Note: the PDK is modified. The flow below ran on IHP SG13G2 with a modified .lib file, in which the cells' delays, pin capacitances and power were randomly rescaled. The results are therefore not those of the original IHP SG13G2. The other PDK files (.lef, .gds, wire RC) are unchanged.

### src/rtl/mio_pkg.sv
// Shared definitions for the memory-mapped I/O bridge: FSM encoding, region map
// nibbles, the bus-error read value and the latched request payload.
package mio_pkg;

    typedef enum logic [1:0] {
        ST_IDLE   = 2'd0,
        ST_ACCESS = 2'd1,
        ST_RESP   = 2'd2
    } mio_state_e;

    localparam logic [3:0] REG_RAM = 4'h0;
    localparam logic [3:0] REG_VGA = 4'hC;
    localparam logic [3:0] REG_KBD = 4'hD;
    localparam logic [3:0] REG_SEG = 4'hE;
    localparam logic [3:0] REG_IO  = 4'hF;

    localparam logic [31:0] BUS_ERR_RDATA = 32'h0;

    typedef struct packed {
        logic        we;
        logic [31:0] addr;
    } mio_req_t;

    // Region nibble that selects a slave window.
    function automatic logic [3:0] region_of(input logic [31:0] addr);
        return addr[31:28];
    endfunction

endpackage

### src/rtl/mio_addr_decode.sv
// Combinational slave decoder: region nibble plus optional addr[2] qualifier
// to a one-hot match vector, lowest slave index wins on overlap.
module mio_addr_decode
    import mio_pkg::*;
#(
    parameter int unsigned          N_SLV    = 6,
    parameter logic [N_SLV*4-1:0]   SLV_BASE = {REG_VGA, REG_KBD, REG_IO, REG_IO, REG_SEG, REG_RAM},
    parameter logic [N_SLV-1:0]     SLV_A2   = 6'b001100,
    parameter logic [N_SLV-1:0]     SLV_A2V  = 6'b000100
) (
    input  logic [3:0]       region,
    input  logic             a2,
    output logic [N_SLV-1:0] match,
    output logic             valid
);

    always_comb begin
        match = '0;
        valid = 1'b0;
        for (int i = 0; i < int'(N_SLV); i++) begin
            if (!valid && (region == SLV_BASE[4*i +: 4]) &&
                (!SLV_A2[i] || (a2 == SLV_A2V[i]))) begin
                match[i] = 1'b1;
                valid    = 1'b1;
            end
        end
    end

endmodule

### src/rtl/mio_bus_bridge.sv
// CPU data port to N-slave memory-mapped bridge: latches one request, selects
// the decoded slave until it is ready (or times out) and returns a one-cycle response.
module mio_bus_bridge
    import mio_pkg::*;
#(
    parameter int unsigned          N_SLV    = 6,
    parameter int unsigned          DW       = 32,
    parameter int unsigned          AW       = 11,
    parameter logic [N_SLV*4-1:0]   SLV_BASE = {REG_VGA, REG_KBD, REG_IO, REG_IO, REG_SEG, REG_RAM},
    parameter logic [N_SLV-1:0]     SLV_A2   = 6'b001100,
    parameter logic [N_SLV-1:0]     SLV_A2V  = 6'b000100,
    parameter int unsigned          TIMEOUT  = 15,
    parameter int unsigned          TO_W     = 4
) (
    input  logic                clk,
    input  logic                rst,
    input  logic                cpu_req,
    input  logic                cpu_we,
    input  logic [31:0]         cpu_addr,
    input  logic [DW-1:0]       cpu_wdata,
    output logic [DW-1:0]       cpu_rdata,
    output logic                cpu_ready,
    output logic                cpu_err,
    output logic [N_SLV-1:0]    slv_sel,
    output logic                slv_we,
    output logic [AW-1:0]       slv_addr,
    output logic [DW-1:0]       slv_wdata,
    input  logic [N_SLV*DW-1:0] slv_rdata,
    input  logic [N_SLV-1:0]    slv_ready
);

    mio_state_e       state_q;
    mio_req_t         req_q;
    logic [DW-1:0]    wdata_q;
    logic [TO_W-1:0]  timer_q;

    logic [31:0]      dec_addr;
    logic [N_SLV-1:0] dec_match;
    logic             dec_valid;
    logic [DW-1:0]    tgt_rdata;
    logic             tgt_ready;
    logic [TO_W-1:0]  timer_inc;
    logic             timeout;
    logic             unused_addr_bits;

    // The live address is decoded while idle so an unmapped access can answer
    // in the next cycle; afterwards only the latched copy is used.
    always_comb begin
        dec_addr = (state_q == ST_IDLE) ? cpu_addr : req_q.addr;
    end

    assign unused_addr_bits = ^{dec_addr[27:3], dec_addr[1:0]};

    mio_addr_decode #(
        .N_SLV    (N_SLV),
        .SLV_BASE (SLV_BASE),
        .SLV_A2   (SLV_A2),
        .SLV_A2V  (SLV_A2V)
    ) u_decode (
        .region (region_of(dec_addr)),
        .a2     (dec_addr[2]),
        .match  (dec_match),
        .valid  (dec_valid)
    );

    // Only the target slave's ready and read data are observed.
    always_comb begin
        tgt_rdata = '0;
        tgt_ready = 1'b0;
        for (int i = 0; i < int'(N_SLV); i++) begin
            if (dec_match[i]) begin
                tgt_rdata = slv_rdata[DW*i +: DW];
                tgt_ready = slv_ready[i];
            end
        end
    end

    assign timer_inc = timer_q + TO_W'(1);
    assign timeout   = (timer_inc == TO_W'(TIMEOUT));

    assign slv_addr  = req_q.addr[AW+1:2];
    assign slv_wdata = wdata_q;

    always_ff @(posedge clk or negedge rst) begin
        if (!rst) begin
            state_q   <= ST_IDLE;
            req_q     <= '0;
            wdata_q   <= '0;
            timer_q   <= '0;
            cpu_rdata <= '0;
            cpu_ready <= 1'b0;
            cpu_err   <= 1'b0;
            slv_sel   <= '0;
            slv_we    <= 1'b0;
        end else begin
            case (state_q)
                ST_IDLE: begin
                    cpu_ready <= 1'b0;
                    cpu_err   <= 1'b0;
                    if (cpu_req) begin
                        req_q   <= mio_req_t'{we: cpu_we, addr: cpu_addr};
                        wdata_q <= cpu_wdata;
                        if (dec_valid) begin
                            state_q <= ST_ACCESS;
                            slv_sel <= dec_match;
                            slv_we  <= cpu_we;
                            timer_q <= '0;
                        end else begin
                            state_q   <= ST_RESP;
                            cpu_ready <= 1'b1;
                            cpu_err   <= 1'b1;
                            cpu_rdata <= DW'(BUS_ERR_RDATA);
                        end
                    end
                end

                ST_ACCESS: begin
                    // A ready in the final allowed cycle still completes cleanly.
                    if (tgt_ready) begin
                        state_q   <= ST_RESP;
                        cpu_ready <= 1'b1;
                        cpu_err   <= 1'b0;
                        cpu_rdata <= req_q.we ? '0 : tgt_rdata;
                        slv_sel   <= '0;
                        slv_we    <= 1'b0;
                        timer_q   <= '0;
                    end else if (timeout) begin
                        state_q   <= ST_RESP;
                        cpu_ready <= 1'b1;
                        cpu_err   <= 1'b1;
                        cpu_rdata <= DW'(BUS_ERR_RDATA);
                        slv_sel   <= '0;
                        slv_we    <= 1'b0;
                        timer_q   <= TO_W'(TIMEOUT);
                    end else begin
                        timer_q   <= timer_inc;
                    end
                end

                ST_RESP: begin
                    state_q   <= ST_IDLE;
                    cpu_ready <= 1'b0;
                    cpu_err   <= 1'b0;
                    slv_sel   <= '0;
                    slv_we    <= 1'b0;
                    timer_q   <= '0;
                end

                default: begin
                    state_q   <= ST_IDLE;
                    cpu_ready <= 1'b0;
                    cpu_err   <= 1'b0;
                    slv_sel   <= '0;
                    slv_we    <= 1'b0;
                    timer_q   <= '0;
                end
            endcase
        end
    end

endmodule

### config.mk
export PLATFORM = ihp-sg13g2
export DESIGN_NAME = mio_bus_bridge
export DESIGN_NICKNAME = d
export VERILOG_FILES = /design/src/rtl/mio_pkg.sv /design/src/rtl/mio_addr_decode.sv /design/src/rtl/mio_bus_bridge.sv
export SDC_FILE = /design/constraint.sdc
export NUM_CORES = 1
export LEC_CHECK = 0
export BUFFER_PORTS_ARGS = -buffer_cell sg13g2_buf_4
export CORE_MARGIN = 20
export CORE_UTILIZATION = 47
export CTS_BUF_LIST = sg13g2_buf_8
export CTS_CLUSTER_DIAMETER = 100
export DETAILED_ROUTE_END_ITERATION = 8
export LIB_FILES = /design/modified/sg13g2_stdcell_typ_1p20V_25C.lib
export PLACE_DENSITY = 0.92
export SYNTH_ARGS = -nofsm -noshare
export SYNTH_HDL_FRONTEND = slang
export SYNTH_SLANG_ARGS = --single-unit
### constraint.sdc
create_clock -name clk -period 1.9 [get_ports clk]
set_input_delay 0.285 -clock clk [delete_from_list [all_inputs] [get_ports clk]]
set_output_delay 0.285 -clock clk [all_outputs]
set_load 0.03 [all_outputs]
### ihp-sg13g2_excerpts/config.mk
# Excerpt of ihp-sg13g2/config.mk
# A value set with ?= is a default, which the design's own settings replace.
export DONT_USE_CELLS += \
sg13g2_lgcp_1 \
sg13g2_sighold \
sg13g2_slgcp_1 \
sg13g2_dfrbp_2
export IO_PLACER_V ?= Metal2
export IO_PLACER_H ?= Metal3
export CORE_MARGIN ?= 17.5
export PLACE_DENSITY ?= 0.65
export MIN_ROUTING_LAYER    ?= Metal2
export MAX_ROUTING_LAYER    ?= Metal5
### ihp-sg13g2_excerpts/tech.lef
# Excerpt of ihp-sg13g2/lef/sg13g2_tech.lef
LAYER Metal1
  TYPE ROUTING ;
  DIRECTION HORIZONTAL ;
  PITCH 0.42 ;
  WIDTH 0.16 ;
END Metal1
LAYER Metal2
  TYPE ROUTING ;
  DIRECTION VERTICAL ;
  PITCH 0.48 ;
  WIDTH 0.20 ;
END Metal2
LAYER Metal3
  TYPE ROUTING ;
  DIRECTION HORIZONTAL ;
  PITCH 0.42 ;
  WIDTH 0.20 ;
END Metal3
LAYER Metal4
  TYPE ROUTING ;
  DIRECTION VERTICAL ;
  PITCH 0.48 ;
  WIDTH 0.20 ;
END Metal4
LAYER Metal5
  TYPE ROUTING ;
  DIRECTION HORIZONTAL ;
  PITCH 0.42 ;
  WIDTH 0.20 ;
END Metal5
# Excerpt of ihp-sg13g2/lef/sg13g2_stdcell.lef
SITE CoreSite
  CLASS CORE ;
  SIZE 0.48 BY 3.78 ;
END CoreSite
### ihp-sg13g2_excerpts/setRC.tcl
# Excerpt of ihp-sg13g2/setRC.tcl
# Resistance in kohm and capacitance in pF, per um of wire. Final timing uses extracted values instead.
set_layer_rc -layer Metal2 -resistance 2.53519E-03 -capacitance 1.69121E-04
set_layer_rc -layer Metal3 -resistance 1.54329E-03 -capacitance 1.82832E-04
set_layer_rc -layer Metal4 -resistance 6.31424E-04 -capacitance 1.66454E-04
set_layer_rc -layer Metal5 -resistance 6.84051E-04 -capacitance 8.57431E-05
set_wire_rc -signal -resistance 2.07259E-03 -capacitance 1.73072E-04
set_wire_rc -clock -resistance 2.48603E-03 -capacitance 1.44812E-04
### ihp-sg13g2_excerpts/modified/cells.lib
/* Modified .lib (not the original IHP SG13G2 values) */
/* Excerpt of the modified library that the flow read. Cells: for some kinds of gate, the type with
   the most total area after synthesis of the first run. Some cells of the worst setup path after
   synthesis of the first run are included. Some of that path's arcs have their delay table, with
   only the index points near the path's slews and loads. Of an arc's conditions, only those that
   set its delay on the path are kept. Further tables are examples, with their first few index
   points only. Other cells, attributes and tables are omitted. */
/* /design/modified/sg13g2_stdcell_typ_1p20V_25C.lib (modified) */
library (sg13g2_stdcell_typ_1p20V_25C) {
  delay_model : table_lookup;
  capacitive_load_unit (1,pf);
  leakage_power_unit : "1pW";
  time_unit : "1ns";
  voltage_unit : "1V";
  nom_voltage : 1.2;
  power_lut_template (POWER_7x7ds1) {
    variable_1 : input_transition_time;
    variable_2 : total_output_net_capacitance;
  }
  lu_table_template (TIMING_DELAY_7x7ds1) {
    variable_1 : input_net_transition;
    variable_2 : total_output_net_capacitance;
  }
  power_lut_template (passive_POWER_7x1ds1) {
    variable_1 : input_transition_time;
  }
  cell (sg13g2_a21o_1) {
    area : 12.7008;
    cell_leakage_power : 220.031;
    pin (X) {
      direction : "output";
      function : "((A1*A2)+B1)";
      timing () {
        related_pin : "A2";
        timing_sense : positive_unate;
        timing_type : combinational;
        when : "!B1";
        cell_fall (TIMING_DELAY_7x7ds1) {
          index_1 ("0.0186, 0.0966");
          index_2 ("0.001, 0.0234");
          values ( \
            "0.0904977, 0.14853", \
            "0.118624, 0.177248" \
          );
        }
      }
      internal_power () {
        related_pin : "B1";
        rise_power (POWER_7x7ds1) {
          index_1 ("0.0186, 0.0966");
          index_2 ("0.001, 0.0234");
          values ( \
            "0.00442166, 0.00471607", \
            "0.00416978, 0.00441964" \
          );
        }
      }
    }
    pin (A1) {
      direction : "input";
      capacitance : 0.00217406;
      rise_capacitance : 0.00216798;
      fall_capacitance : 0.00218015;
    }
    pin (A2) {
      direction : "input";
      capacitance : 0.00224587;
      rise_capacitance : 0.00228111;
      fall_capacitance : 0.00221062;
    }
    pin (B1) {
      direction : "input";
      capacitance : 0.0021053;
      rise_capacitance : 0.00215677;
      fall_capacitance : 0.00205385;
    }
  }
  cell (sg13g2_and2_1) {
    area : 9.072;
    pin (X) {
      direction : "output";
      function : "(A*B)";
      timing () {
        related_pin : "B";
        timing_sense : positive_unate;
        timing_type : combinational;
        cell_fall (TIMING_DELAY_7x7ds1) {
          index_1 ("0.0186, 0.0966");
          index_2 ("0.001, 0.0234, 0.039");
          values ( \
            "0.0743482, 0.142738, 0.185152", \
            "0.117813, 0.187571, 0.230159" \
          );
        }
      }
    }
    pin (A) {
      direction : "input";
      capacitance : 0.00261884;
      rise_capacitance : 0.0026207;
      fall_capacitance : 0.00261696;
    }
    pin (B) {
      direction : "input";
      capacitance : 0.0026122;
      rise_capacitance : 0.00266718;
      fall_capacitance : 0.00255722;
    }
  }
  cell (sg13g2_and3_1) {
    area : 12.7008;
    cell_leakage_power : 297.724;
    pin (X) {
      direction : "output";
      function : "(A*B*C)";
    }
    pin (A) {
      direction : "input";
      capacitance : 0.00261179;
      rise_capacitance : 0.00260446;
      fall_capacitance : 0.00261911;
    }
    pin (B) {
      direction : "input";
      capacitance : 0.00258984;
      rise_capacitance : 0.00263323;
      fall_capacitance : 0.00254646;
    }
    pin (C) {
      direction : "input";
      capacitance : 0.00259815;
      rise_capacitance : 0.00265391;
      fall_capacitance : 0.0025424;
    }
  }
  cell (sg13g2_buf_1) {
    area : 7.2576;
    cell_leakage_power : 270.277;
    pin (X) {
      direction : "output";
      function : "A";
    }
    pin (A) {
      direction : "input";
      capacitance : 0.00199178;
      rise_capacitance : 0.0020176;
      fall_capacitance : 0.00196596;
    }
  }
  cell (sg13g2_buf_8) {
    area : 23.5872;
    pin (X) {
      direction : "output";
      function : "A";
      timing () {
        related_pin : "A";
        timing_sense : positive_unate;
        timing_type : combinational;
        cell_fall (TIMING_DELAY_7x7ds1) {
          index_1 ("0.0966, 0.174, 0.3294");
          index_2 ("0.001, 0.1872");
          values ( \
            "0.131259, 0.218706", \
            "0.163667, 0.253949", \
            "0.210483, 0.307167" \
          );
        }
      }
    }
    pin (A) {
      direction : "input";
      capacitance : 0.00753789;
      rise_capacitance : 0.00766379;
      fall_capacitance : 0.00741199;
    }
  }
  cell (sg13g2_dfrbpq_1) {
    area : 48.9888;
    cell_leakage_power : 1199.71;
    pin (Q) {
      direction : "output";
      function : "IQ";
      timing () {
        related_pin : "CLK";
        timing_sense : non_unate;
        timing_type : rising_edge;
        cell_rise (TIMING_DELAY_7x7ds1) {
          index_1 ("0.0186, 0.0966, 0.174");
          index_2 ("0.001, 0.0234");
          values ( \
            "0.162564, 0.230418", \
            "0.201638, 0.27009", \
            "0.228334, 0.29666" \
          );
        }
      }
    }
    pin (CLK) {
      direction : "input";
      capacitance : 0.00265889;
      rise_capacitance : 0.00285058;
      fall_capacitance : 0.00243526;
      internal_power () {
        rise_power (passive_POWER_7x1ds1) {
          index_1 ("0.0186, 0.0966, 0.174");
          values ( \
            "0.00938978, 0.00906142, 0.00908386" \
          );
        }
      }
    }
    pin (D) {
      direction : "input";
      capacitance : 0.00136284;
      rise_capacitance : 0.00135315;
      fall_capacitance : 0.00137253;
    }
    pin (RESET_B) {
      direction : "input";
      capacitance : 0.00488319;
      rise_capacitance : 0.00489273;
      fall_capacitance : 0.00487524;
    }
    ff (IQ,IQN) {
      clear : "RESET_B'";
      clocked_on : "CLK";
      next_state : "D";
    }
  }
  cell (sg13g2_inv_1) {
    area : 5.4432;
    cell_leakage_power : 89.4645;
    pin (Y) {
      direction : "output";
      function : "!(A)";
      timing () {
        related_pin : "A";
        timing_sense : negative_unate;
        timing_type : combinational;
        cell_rise (TIMING_DELAY_7x7ds1) {
          index_1 ("0.0186, 0.0966, 0.174");
          index_2 ("0.001, 0.0234");
          values ( \
            "0.0168631, 0.0696155", \
            "0.0326634, 0.104451", \
            "0.0405566, 0.132045" \
          );
        }
      }
    }
    pin (A) {
      direction : "input";
      capacitance : 0.00200722;
      rise_capacitance : 0.00204344;
      fall_capacitance : 0.001971;
    }
  }
  cell (sg13g2_mux2_1) {
    area : 18.144;
    cell_leakage_power : 702.066;
    pin (X) {
      direction : "output";
      function : "(!S*A0)+(S*A1)";
      timing () {
        related_pin : "S";
        timing_sense : negative_unate;
        timing_type : combinational;
        when : "(A0 * !A1)";
        cell_fall (TIMING_DELAY_7x7ds1) {
          index_1 ("0.0186, 0.0966");
          index_2 ("0.001, 0.0234");
          values ( \
            "0.110886, 0.163747", \
            "0.137594, 0.190398" \
          );
        }
      }
      internal_power () {
        related_pin : "S";
        rise_power (POWER_7x7ds1) {
          index_1 ("0.0186, 0.0966");
          index_2 ("0.001, 0.0234, 0.039");
          values ( \
            "0.00880447, 0.00917365, 0.00920032", \
            "0.00871587, 0.00906633, 0.00912298" \
          );
        }
      }
    }
    pin (A0) {
      direction : "input";
      capacitance : 0.0025303;
      rise_capacitance : 0.00256894;
      fall_capacitance : 0.00249165;
    }
    pin (A1) {
      direction : "input";
      capacitance : 0.002625;
      rise_capacitance : 0.00266348;
      fall_capacitance : 0.00258651;
    }
    pin (S) {
      direction : "input";
      capacitance : 0.00459578;
      rise_capacitance : 0.0046379;
      fall_capacitance : 0.00455367;
    }
  }
  cell (sg13g2_nand2_1) {
    area : 7.2576;
    cell_leakage_power : 209.614;
    pin (Y) {
      direction : "output";
      function : "!(A*B)";
    }
    pin (A) {
      direction : "input";
      capacitance : 0.00274163;
      rise_capacitance : 0.00278126;
      fall_capacitance : 0.00270201;
    }
    pin (B) {
      direction : "input";
      capacitance : 0.00282921;
      rise_capacitance : 0.00294123;
      fall_capacitance : 0.00271719;
    }
  }
  cell (sg13g2_nand2_2) {
    area : 10.8864;
    pin (Y) {
      direction : "output";
      function : "!(A*B)";
      timing () {
        related_pin : "B";
        timing_sense : negative_unate;
        timing_type : combinational;
        cell_fall (TIMING_DELAY_7x7ds1) {
          index_1 ("0.0186, 0.0966");
          index_2 ("0.001, 0.0468");
          values ( \
            "0.0368938, 0.146504", \
            "0.063091, 0.187168" \
          );
        }
      }
    }
    pin (A) {
      direction : "input";
      capacitance : 0.00531204;
      rise_capacitance : 0.00540001;
      fall_capacitance : 0.00522408;
    }
    pin (B) {
      direction : "input";
      capacitance : 0.00542747;
      rise_capacitance : 0.00565469;
      fall_capacitance : 0.00520025;
    }
  }
  cell (sg13g2_nor2b_1) {
    area : 9.072;
    cell_leakage_power : 263.121;
    pin (Y) {
      direction : "output";
      function : "!(A+!B_N)";
      timing () {
        related_pin : "A";
        timing_sense : negative_unate;
        timing_type : combinational;
        cell_rise (TIMING_DELAY_7x7ds1) {
          index_1 ("0.0186, 0.0966, 0.174");
          index_2 ("0.001, 0.0234, 0.039");
          values ( \
            "0.0314366, 0.149598, 0.229848", \
            "0.0518461, 0.18099, 0.261342", \
            "0.0628485, 0.210754, 0.292373" \
          );
        }
      }
    }
    pin (A) {
      direction : "input";
      capacitance : 0.00236802;
      rise_capacitance : 0.00242788;
      fall_capacitance : 0.00230816;
    }
    pin (B_N) {
      direction : "input";
      capacitance : 0.0018354;
      rise_capacitance : 0.00185987;
      fall_capacitance : 0.00181095;
    }
  }
  cell (sg13g2_o21ai_1) {
    area : 9.072;
    cell_leakage_power : 254.546;
    pin (Y) {
      direction : "output";
      function : "!((A1+A2)*B1)";
      timing () {
        related_pin : "A1";
        timing_sense : negative_unate;
        timing_type : combinational;
        cell_rise (TIMING_DELAY_7x7ds1) {
          index_1 ("0.0186, 0.0966");
          index_2 ("0.001, 0.0234");
          values ( \
            "0.0561469, 0.187847", \
            "0.0800926, 0.215067" \
          );
        }
      }
    }
    pin (A1) {
      direction : "input";
      capacitance : 0.00246123;
      rise_capacitance : 0.00252885;
      fall_capacitance : 0.00239361;
    }
    pin (A2) {
      direction : "input";
      capacitance : 0.00243864;
      rise_capacitance : 0.0025751;
      fall_capacitance : 0.00230217;
    }
    pin (B1) {
      direction : "input";
      capacitance : 0.00234303;
      rise_capacitance : 0.00240872;
      fall_capacitance : 0.00227734;
    }
  }
  cell (sg13g2_or2_1) {
    area : 9.072;
    cell_leakage_power : 213.705;
    pin (X) {
      direction : "output";
      function : "(A+B)";
    }
    pin (A) {
      direction : "input";
      capacitance : 0.00237;
      rise_capacitance : 0.00236093;
      fall_capacitance : 0.00237906;
    }
    pin (B) {
      direction : "input";
      capacitance : 0.00220524;
      rise_capacitance : 0.002255;
      fall_capacitance : 0.00215546;
    }
  }
  cell (sg13g2_or4_1) {
    area : 14.5152;
    pin (X) {
      direction : "output";
      function : "(A+B+C+D)";
      timing () {
        related_pin : "B";
        timing_sense : positive_unate;
        timing_type : combinational;
        cell_fall (TIMING_DELAY_7x7ds1) {
          index_1 ("0.0186, 0.0966, 0.174");
          index_2 ("0.001, 0.0234, 0.039");
          values ( \
            "0.261108, 0.386292, 0.445673", \
            "0.299305, 0.424715, 0.484357", \
            "0.327826, 0.454114, 0.514094" \
          );
        }
      }
    }
    pin (A) {
      direction : "input";
      capacitance : 0.00248434;
      rise_capacitance : 0.00249698;
      fall_capacitance : 0.00247169;
    }
    pin (B) {
      direction : "input";
      capacitance : 0.00239726;
      rise_capacitance : 0.00243096;
      fall_capacitance : 0.00236358;
    }
    pin (C) {
      direction : "input";
      capacitance : 0.00236581;
      rise_capacitance : 0.00241476;
      fall_capacitance : 0.00231688;
    }
    pin (D) {
      direction : "input";
      capacitance : 0.002287;
      rise_capacitance : 0.00238711;
      fall_capacitance : 0.00218689;
    }
  }
}
The following results are with the modified .lib, not the original.
# Use of the excerpt's cells after synthesis of the first run
[synth_cells_by_type] lib_cell="dfrbpq_1" count=95 total_area_um2=4653.9
[synth_cells_by_type] lib_cell="mux2_1" count=68 total_area_um2=1233.8
[synth_cells_by_type] lib_cell="a21o_1" count=41 total_area_um2=520.7
[synth_cells_by_type] lib_cell="nand2_1" count=46 total_area_um2=333.8
[synth_cells_by_type] lib_cell="buf_1" count=42 total_area_um2=304.8
[synth_cells_by_type] lib_cell="and3_1" count=18 total_area_um2=228.6
[synth_cells_by_type] lib_cell="o21ai_1" count=20 total_area_um2=181.4
[synth_cells_by_type] lib_cell="and2_1" count=19 total_area_um2=172.4
[synth_cells_by_type] lib_cell="nor2b_1" count=18 total_area_um2=163.3
[synth_cells_by_type] lib_cell="buf_8" count=3 total_area_um2=70.8
[synth_cells_by_type] lib_cell="inv_1" count=8 total_area_um2=43.5
[synth_cells_by_type] lib_cell="or2_1" count=3 total_area_um2=27.2
[synth_cells_by_type] lib_cell="or4_1" count=1 total_area_um2=14.5
[synth_cells_by_type] lib_cell="nand2_2" count=1 total_area_um2=10.9
[synth_cells_by_type] lib_cell="types not in the excerpt (13)" count=163 total_area_um2=1735.5
[synth_cells_by_type] lib_cell="all cells" count=546 total_area_um2=9695.3

# Worst setup path after synthesis of the first run, arc by arc
# OpenSTA, ideal clock, no wires.
[synth_launch] kind="register to register" launch_clk_at_ns=0.0000
[synth_path_arcs] lib_cell="dfrbpq_1" arc="CLK->Q" edge_in_out="rise->rise" in_slew_ns=0.0000 fanout=5 load_pF=0.0120 cell_delay_ns=0.1865 out_arrival_ns=0.1865
[synth_path_arcs] lib_cell="or2_1" arc="A->X" edge_in_out="rise->rise" in_slew_ns=0.0618 fanout=1 load_pF=0.0034 cell_delay_ns=0.1210 out_arrival_ns=0.3075
[synth_path_arcs] lib_cell="buf_4" arc="A->X" edge_in_out="rise->rise" in_slew_ns=0.0379 fanout=7 load_pF=0.0304 cell_delay_ns=0.1380 out_arrival_ns=0.4455
[synth_path_arcs] lib_cell="mux2_1" arc="S->X" edge_in_out="rise->fall" in_slew_ns=0.0625 fanout=3 load_pF=0.0070 cell_delay_ns=0.1401 out_arrival_ns=0.5856
[synth_path_arcs] lib_cell="or4_1" arc="B->X" edge_in_out="fall->fall" in_slew_ns=0.0375 fanout=2 load_pF=0.0050 cell_delay_ns=0.2925 out_arrival_ns=0.8780
[synth_path_arcs] lib_cell="and2_1" arc="B->X" edge_in_out="fall->fall" in_slew_ns=0.0696 fanout=2 load_pF=0.0056 cell_delay_ns=0.1168 out_arrival_ns=0.9949
[synth_path_arcs] lib_cell="nand4_1" arc="C->Y" edge_in_out="fall->rise" in_slew_ns=0.0360 fanout=1 load_pF=0.0034 cell_delay_ns=0.0523 out_arrival_ns=1.0472
[synth_path_arcs] lib_cell="buf_4" arc="A->X" edge_in_out="rise->rise" in_slew_ns=0.0436 fanout=5 load_pF=0.0160 cell_delay_ns=0.1265 out_arrival_ns=1.1737
[synth_path_arcs] lib_cell="nand2_2" arc="B->Y" edge_in_out="rise->fall" in_slew_ns=0.0451 fanout=6 load_pF=0.0289 cell_delay_ns=0.1155 out_arrival_ns=1.2892
[synth_path_arcs] lib_cell="buf_8" arc="A->X" edge_in_out="fall->fall" in_slew_ns=0.1122 fanout=10 load_pF=0.0221 cell_delay_ns=0.1478 out_arrival_ns=1.4370
[synth_path_arcs] lib_cell="a21o_1" arc="A2->X" edge_in_out="fall->fall" in_slew_ns=0.0356 fanout=1 load_pF=0.0014 cell_delay_ns=0.0976 out_arrival_ns=1.5346
[synth_capture] arrival_ns=1.5346 t_required_ns=1.7772 path_slack_ns=0.2426

The following results are with the modified .lib, not the original.
==> results of run 1 <==
[layout make-up]
| class | count | share of cell area |
|---|---|---|
| Clock buffer | 17 | 0.0264 |
| Clock inverter | 1 | 0.000359 |
| Inverter | 8 | 0.00287 |
| Multi-Input combinational cell | 382 | 0.294 |
| Sequential cell | 95 | 0.307 |
| Timing Repair Buffer | 414 | 0.369 |
[registers in the layout, indices dropped and copies added (netlist names)]
signal	count
slv_we	1
slv_sel	6
cpu_ready	1
slv_addr	11
slv_wdata	32
cpu_err	1
state_q	2
req_q	5
timer_q	4
cpu_rdata	32
[placed cells by master (no fill, tap or decap), drive strengths merged, types with 5 or more instances in the layout]
cell / synthesis / layout
nor2: 13 / 13
inv: 8 / 9
a21oi: 56 / 56
o21ai: 20 / 20
nand2: 47 / 47
nor3: 5 / 5
and2: 19 / 19
mux2: 68 / 68
nor2b: 18 / 18
a22oi: 22 / 22
buf: 61 / 431
a221oi: 33 / 33
nand2b: 7 / 7
and3: 18 / 18
dfrbpq: 95 / 95
a21o: 41 / 41
[worst paths after layout]
kind                              startpoint            end  slack (ns)
worst min register to register   slv_addr[9]    slv_addr[9]        0.31
worst max-delay path              state_q[1]   cpu_rdata[1]        0.07
worst max register to register    state_q[1]   cpu_rdata[1]        0.07
worst min-delay path            cpu_addr[10]    slv_addr[8]        0.18
max in group asynchronous                rst  cpu_rdata[18]        0.98
min in group asynchronous                rst        cpu_err        0.24
[logic make-up (layout without fill, tap and decap cells)]
group	count (synthesis)	count (layout)	share of synthesized area
multiplexers	68	68	0.127
AND/OR/NAND/NOR	142	142	0.133
buffers and inverters	69	440	0.0604
AO/OA/AOI/OAI	172	172	0.199
flip-flops	95	95	0.480
[metrics by stage]
| step | instances | total power, mW |
|---|---|---|
| CTS | 916 | 7.72 |
| floorplan | 546 | 5.21 |
| finish | 917 | 7.70 |
| detailed placement | 897 | 6.66 |
| global placement | 897 | 6.52 |
| global route | 917 | 8.08 |
[power by group through the flow]
stage / logic, mW / clock network [mW] / registers (mW)
after detailed placement: 3.34 / 0 / 3.32
final: 3.36 / 1.04 / 3.30
after global routing: 3.59 / 1.13 / 3.35
after global placement: 3.22 / 0 / 3.30
after floorplan: 1.59 / 0 / 3.62
after CTS: 3.35 / 1.07 / 3.30
[routing by layer]
| layer | vias to the layer above | track usage | share of wire |
|---|---|---|---|
| Metal1 | 2801 | - | - |
| Metal2 | 2652 | 0.321 | 0.53 |
| Metal3 | 206 | 0.186 | 0.43 |
| Metal4 | 2 | 0.00456 | 0.039 |
| Metal5 | - | 0 | 0.00041 |
[timing repair]
| item | in CTS | in global routing |
|---|---|---|
| hold endpoints to repair | 0 | 0 |
| setup endpoints to repair | 20 | 28 |
| pin swaps | 1 | 2 |
| gates resized for setup | 3 | 2 |
| setup buffers | 1 | 1 |
| gates cloned | 0 | 0 |
==> impl_metrics.toml, run 1 <==
[status]
run_status = "finished, violations left"
violations = "max-fanout violations"

[critical_path]
cp.arrival_ns = 2.00
worstRegToRegCells = 10
critical_path.max_stage_delay_ns = 0.28
crit_family = "simple AND/OR/NAND/NOR gates"
worstPathMaxFanout = 8
crit_path_end_kind = "flip-flop"
cp.required_ns = 2.07
critical_path_class = "flip-flop to flip-flop"
startpoint_type = "flip-flop"
path_buf_inv = 3
cp_cell_sequence = "or2_2 > buf_1 > mux2_1 > nand2_1 > and2_1 > nand4_1 > nand2_2 > buf_8 > buf_2 > a21o_1"
crit_cells = 10
slowest_stage = "or2_2"

[cts]
ctsHoldBuffers = 0
cts_tree = "done"
cts_buffer_depth = 2
clk_latency_ns = 0.29
cts_max_level = 4
cts_buffers = 17
path_clk_slew_ns = 0.04
clock-root-buffer = "buf_8"
cts.sink_count = 95

[power_and_ir_drop]
p_clk_frac = 0.135
ir_drop_v = 0.0117
p_leak_nw = 1130
p_comb_frac = 0.436
switching_share = 0.318
seqPwrFrac = 0.428
p_int_mw = 5.25
switchingPower_mw = 2.45
power.density_nw_per_um2 = 508

[floorplanning]
io_pins = 350
coreArea_um2 = 20000
die_height_um = 184
rows = 37
dieArea_um2 = 33700
start_util = 0.485
die_w_um = 184
tap_cells = 0

[sta]
tightest_slew_ns = 0.324
drv_fanout = 1
hold_violations = 0
rsz0062_at_grt = "yes"
period_minus_slack_ns = 1.83
setup_viol_count_final = 0
timing.fmax_mhz = 547
fin_skew_ns = 0.00435
finalSetupTns_ns = 0
finalMaxSlewViolations = 0
whs_ns = 0.179
fin_ws_ns = 0.0722
relSlewSlack = 0.871
period_share = 0.962

[yosys]
avgSynthCellArea_um2 = 17.8
ys_ff_latch = 95
synth_fp_nets = 812
synth_area_leader_cell = "dfrbpq_1"
ys_seq_area_frac = 0.480
synth_area_leaders = "dfrbpq_1, mux2_1, a21o_1, a21oi_1, a221oi_1"
ys_types = 27
synth_top_area_frac = 0.480
syn_area_um2 = 9700
yosys_warnings = 1
ys_top_cells_by_count = "dfrbpq_1, mux2_1, a21oi_1, nand2_1, buf_1"
syn_inst = 546
synth_ff_type = "dfrbpq_1"
yosysMostFrequentCell = "dfrbpq_1"

[route]
first_pass_iters = 5
metal3WireLength_mm = 13.7
num_vias = 5661
drc = 0
wirelength_mm = 31.6
antenna_left = 0
drt-metal2-wl_mm = 16.7
wire_per_inst_um = 34.5
drtIter0Drc = 352
wl_metal4_mm = 1.24
viasPerCell = 6.17

[flow_run]
max-cap-violations = 0

[global_route]
grt_pass1_vias = 5912
grt-ovfl-total = 0
grtUsageTotal = 0.124
antenna_found_initial = 0
grt_pass1_wl_mm = 46.0
grt_max_degree = 17

[min_path]
holdPathStages = 2
min_path_type = "primary input to flip-flop"

[final_layout]
multiInputGateArea_um2 = 4460
fin_area_um2 = 15200
regArea_um2 = 4650
drive_gt1_frac = 0.410
nNetsFinal = 1184
antennaDiodeCount = 0
utilization = 0.758
area_growth_pct = 56.4
fillCellCount = 788

[placement]
placed_cell_area_um2 = 14700
dp_hpwl_mm = 27.8
place_congestion = 0.638
dp_slack_ns = -0.0733
portBuffers = 332
No activity file was read; power rests on OpenSTA's default activity.
==> run 2, diff against run 1 <==
- CORE_UTILIZATION: 47 -> 48
- SYNTH_HIERARCHICAL: not set -> 1
The following results are with the modified .lib, not the original.
==> run 2 against run 1 <==
  * The flow still finishes with violations (max-fanout violations)
  * First-iteration DRC count is 6.0% higher
  * Die area is 1.8% higher
  * Synthesized cell count is 15% higher
  * Worst setup slack worse by 0.030 ns
  * Maximum frequency is 1.6% lower
  * Largest cell class unchanged
  * Highest routed layer unchanged
==> impl_metrics.toml, run 2 <==
[yosys]
avgSynthCellArea_um2 = 16.2
syn_inst = 627
yosysMostFrequentCell = "dfrbpq_1"
synth_ff_type = "dfrbpq_1"
ys_types = 24
synth_fp_nets = 893
synth_area_leader_cell = "dfrbpq_1"
ys_top_cells_by_count = "dfrbpq_1, o21ai_1, a21oi_1, mux2_1, nand2_1"
synth_top_area_frac = 0.459
synth_area_leaders = "dfrbpq_1, mux2_1, o21ai_1, a21oi_1, a221oi_1"
ys_ff_latch = 95
syn_area_um2 = 10100
yosys_warnings = 4
ys_seq_area_frac = 0.459

[critical_path]
startpoint_type = "flip-flop"
cp.arrival_ns = 2.03
rrSetupSlack_ns = 0.04
worstRegToRegCells = 12
slowest_stage = "buf_4"
r2r_end = "cpu_rdata[6]"
crit_path_end_kind = "flip-flop"
critical_path_class = "flip-flop to flip-flop"
critical_path.max_stage_delay_ns = 0.22
worstPathMaxFanout = 7
path_buf_inv = 4
rr_startpoint = "state_q[0]"
cp.required_ns = 2.07
crit_family = "buffers and inverters"
cp_cell_sequence = "nor2_2 > buf_8 > mux2_1 > buf_1 > nor4_2 > buf_4 > buf_2 > nand2_1 > o21ai_1 > a221oi_1 > nor4_1 > a21o_1"

[floorplanning]
start_util = 0.500
die_height_um = 185
die_w_um = 185
coreArea_um2 = 20300
tap_cells = 0
rows = 37
dieArea_um2 = 34300
io_pins = 350

[final_layout]
utilization = 0.820
antennaDiodeCount = 0
fillCellCount = 715
drive_gt1_frac = 0.428
final_common_cell = "buf_4"
nNetsFinal = 1304
multiInputGateArea_um2 = 4910
regArea_um2 = 4650
area_growth_pct = 64.2
mostFrequentLayoutCells = "buf_4, dfrbpq_1, o21ai_1"

[placement]
place_congestion = 0.618
dp_hpwl_mm = 28.8
portBuffers = 332

[global_route]
grt_pass1_wl_mm = 47.4
grt-ovfl-total = 0
grt-busiest-layer = "Metal2"
grt_use_metal3 = 0.206
grt_pass1_vias = 6175
grt_max_degree = 17
grtUsageTotal = 0.126
antenna_found_initial = 0
metal4_usage = 0
metal2_usage = 0.310

[sta]
period_share = 0.978
tightest_slew_ns = 0.331
hold_violations = 0
drv_fanout = 1
period_minus_slack_ns = 1.86
relSlewSlack = 0.868
setup_viol_count_final = 0
rsz0062_at_grt = "yes"
fin_skew_ns = 0.00776
timing.fmax_mhz = 538
finalMaxSlewViolations = 0

[min_path]
holdPathEnd = "slv_we"
holdPathStages = 3
min-delay-start = "cpu_we"
min_path_type = "primary input to flip-flop"

[cts]
path_clk_slew_ns = 0.04
ctsHoldBuffers = 0
cts_buffer_depth = 2
cts.sink_count = 95
clk_latency_ns = 0.30
cts_max_level = 4
cts_buffers = 17
cts_tree = "done"
clock-root-buffer = "buf_8"

[power_and_ir_drop]
p_leak_nw = 998
total_power_mw = 8.63
power.density_nw_per_um2 = 519
ir_drop_v = 0.0109

[route]
num_vias = 6195
antenna_left = 0
drtIter0Drc = 373
wirelength_mm = 34.9
drc = 0
viasPerCell = 5.97
first_pass_iters = 5
wire_per_inst_um = 33.7

[status]
run_status = "finished, violations left"
violations = "max-fanout violations"

[flow_run]
max-cap-violations = 0
[run 2: cell types whose count changed after synthesis, moves of 15 or more]
| cell | delta |
|---|---|
| nand2b_1 | +30 |
| inv_1 | +36 |
| a22oi_1 | -21 |
| and3_1 | -18 |
| nor4_1 | +28 |
| o21ai_1 | +59 |
| and2_1 | -16 |
| mux2_1 | -15 |
[run 2: worst reg2reg max path: cells and delay by family (launching register included)]
| family | cells | stage delay (ns) |
|---|---|---|
| buffers and inverters | 4 | 0.64 |
| flip-flops | 1 | 0.19 |
| AND/OR/NAND/NOR | 4 | 0.49 |
| multiplexers | 1 | 0.15 |
| AO/OA/AOI/OAI | 3 | 0.27 |
[run 2: final cells by class]
| cell class | count | area share |
|---|---|---|
| Timing Repair Buffer | 464 | 0.386 |
| Multi-Input combinational cell | 416 | 0.295 |
| Sequential cell | 95 | 0.280 |
| Clock inverter | 1 | 0.000327 |
| Inverter | 44 | 0.0144 |
| Clock buffer | 17 | 0.0241 |
[run 2: worst max-delay path by stage]
stage          startpoint            end  slack, ns  depth (start not counted)
2_1_floorplan  state_q[0]  cpu_rdata[10]       0.22                         13
6_report       state_q[0]   cpu_rdata[6]       0.04                         12
4_1_cts        state_q[0]  cpu_rdata[19]     -0.009                         12
3_5_place_dp   state_q[0]  cpu_rdata[19]      -0.17                         11
3_3_place_gp   state_q[0]  cpu_rdata[19]      -0.06                         11
5_1_grt        state_q[1]   cpu_rdata[6]      -0.08                         12
[run 2: cells by family after synthesis]
family	share of synthesized area
AO/OA/AOI/OAI	0.225
buffers and inverters	0.0912
flip-flops	0.459
multiplexers	0.0949
AND/OR/NAND/NOR	0.130
[run 2: metal layers]
layer / wire length [um] / share of wire
Metal2: 17500 / 0.50
Metal5: 19 / 0.00054
Metal4: 1310 / 0.038
Metal3: 16000 / 0.46
[run 2: power breakdown]
group | switching [mW] | internal [mW]
logic | 2.14 | 2.12
registers | 0.261 | 3.05
clock network | 0.462 | 0.600
total | 2.86 | 5.76
[run 2: stage by stage]
step	setup TNS [ns]	hold slack [ns]	worst slack, ns	cells	instance area (um2)
2_1_floorplan	0	0.280	0.216	627	10100
3_3_place_gp	-1.38	0.275	-0.0617	1007	15400
3_5_place_dp	-4.66	0.278	-0.167	1007	15400
4_1_cts	-0.0166	0.144	-0.00888	1032	16000
5_1_grt	-1.16	0.137	-0.0772	1037	16600
6_report	0	0.160	0.0426	1037	16600
[run 2: what timing repair did]
item                       CTS  global route
setup buffers                7             6
resized for setup           22            63
pin swaps                    4            38
setup endpoints to repair   33            42
==> run 3, diff against run 2 <==
- CELL_PAD_IN_SITES_DETAIL_PLACEMENT: not set -> 1
- CELL_PAD_IN_SITES_GLOBAL_PLACEMENT: not set -> 1
- CORE_MARGIN: 20 -> not set
- CORE_UTILIZATION: 48 -> 35
- PLACE_DENSITY: 0.92 -> 0.91
The following results are with the modified .lib, not the original.
==> run 3 against run 2 <==
  * The run still ends with max-fanout violations unresolved
  * Combinational power fell by 9.4%
  * Core utilization fell by 25 points
  * Largest power group unchanged
  * Maximum frequency grew 2.9%
  * Highest routed layer unchanged
  * Power down 4.6%
==> impl_metrics.toml, run 3 (same netlist as run 2, synthesis figures left out) <==
[floorplanning]
coreArea_um2 = 28200
die_w_um = 205
io_pins = 350
die_height_um = 205
rows = 44
dieArea_um2 = 42100
tap_cells = 0
start_util = 0.360

[final_layout]
stdcell_count = 1027
nNetsFinal = 1294
area_growth_pct = 59.6
fillCellCount = 1886
mostFrequentLayoutCells = "buf_4, dfrbpq_1, o21ai_1"
antennaDiodeCount = 0
drive_gt1_frac = 0.406
final_common_cell = "buf_4"

[cts]
cts_max_level = 4
cts_tree = "done"
clock-root-buffer = "buf_8"
path_clk_slew_ns = 0.04
cts_buffer_depth = 2
ctsHoldBuffers = 0
cts_buffers = 17
clk_latency_ns = 0.31
cts.sink_count = 95

[placement]
place_inst = 1004
dp_hpwl_mm = 30.4
portBuffers = 332
place_congestion = 0.606

[route]
viasPerCell = 5.85
num_vias = 6008
drtIter0Drc = 262
antenna_left = 0
first_pass_iters = 4
wire_per_inst_um = 34.2
wirelength_mm = 35.2
drc = 0

[critical_path]
path_buf_inv = 4
critical_path_class = "flip-flop to flip-flop"
crit_top_cell = "buf_8"
cp.arrival_ns = 2.00
crit_family = "simple AND/OR/NAND/NOR gates"
cp_cell_sequence = "nor2_2 > mux2_1 > nand3_1 > nor3_2 > buf_2 > buf_8 > buf_8 > buf_4 > a21oi_1 > o21ai_1 > a221oi_1 > nor4_1 > a21o_1"
critical_path.max_stage_delay_ns = 0.19
startpoint_type = "flip-flop"
slowest_stage = "dfrbpq_1"
worstPathMaxFanout = 8
crit_path_end_kind = "flip-flop"
cp.required_ns = 2.09

[sta]
fin_skew_ns = 0.00728
period_minus_slack_ns = 1.81
relSlewSlack = 0.862
rsz0062_at_grt = "yes"
finalMaxSlewViolations = 0
drv_fanout = 1
timing.fmax_mhz = 554
period_share = 0.950
setup_viol_count_final = 0
tightest_slew_ns = 0.347
hold_violations = 0

[global_route]
grt_pass1_wl_mm = 50.2
grt_max_degree = 17
grtUsageTotal = 0.108
grt_pass1_vias = 6426
antenna_found_initial = 0
grt-ovfl-total = 0

[status]
violations = "max-fanout violations"
run_status = "finished, violations left"

[flow_run]
max-cap-violations = 0

[power_and_ir_drop]
power.density_nw_per_um2 = 509
total_power_mw = 8.23
ir_drop_v = 0.00849
p_leak_nw = 1960

[min_path]
min_path_type = "primary input to flip-flop"
[run 3: where the power goes]
part	total (mW)	internal [mW]	switching, mW
sequential	3.30	3.05	0.253
combinational	3.86	1.87	1.99
clock	1.07	0.600	0.466
[run 3: timing repair]
| action | 4_1_cts | 5_1_grt |
|---|---|---|
| setup buffers | 0 | 5 |
| pin swaps | 0 | 4 |
| endpoints found under the setup margin | 36 | 34 |
| resized for setup | 6 | 20 |
[run 3: area by class of cell]
| type | instances | area [um2] | area share |
|---|---|---|---|
| timing repair buffer | 454 | 6230 | 0.385 |
| sequential | 95 | 4650 | 0.288 |
| clock inverter | 1 | 5.44 | 0.000337 |
| inverter | 44 | 240 | 0.0148 |
| multi-input combinational | 416 | 4640 | 0.287 |
| clock buffer | 17 | 401 | 0.0248 |
[run 3: path summary, 6_finish.rpt]
check                            from       endpoint  slack [ns]  depth (start not counted)
max                        state_q[0]  cpu_rdata[13]        0.09                         13
min                            cpu_we         slv_we        0.16                          3
max reg2reg                state_q[0]  cpu_rdata[13]        0.09                         13
min reg2reg                    slv_we         slv_we        0.29                          2
max in group asynchronous         rst     timer_q[2]        0.99                          3
min in group asynchronous         rst  slv_wdata[18]        0.24                          1
[run 3: metal layers]
layer	vias to the layer above	routed length [um]	global-route usage
Metal3	124	16100	0.177
Metal1	3099	-	-
Metal4	4	828	0.00233
Metal2	2781	18200	0.263
Metal5	-	30	0
[run 3: tightest hold or removal path: stages]
cell     delay [ns]
buf_4          0.08
nand2_1        0.04
o21ai_1        0.03
[run 3: stage by stage]
stage               setup slack, ns  cell area (um2)   util  hold WS [ns]  TNS [ns]
global route                -0.0457            16200  0.574         0.114    -0.331
detailed placement           -0.167            15600  0.554         0.280     -3.51
global placement            -0.0411            15600  0.553         0.274    -0.694
finish                       0.0946            16200  0.574         0.157         0
CTS                          0.0110            16000  0.569         0.141         0
floorplan                     0.216            10100      -         0.280         0
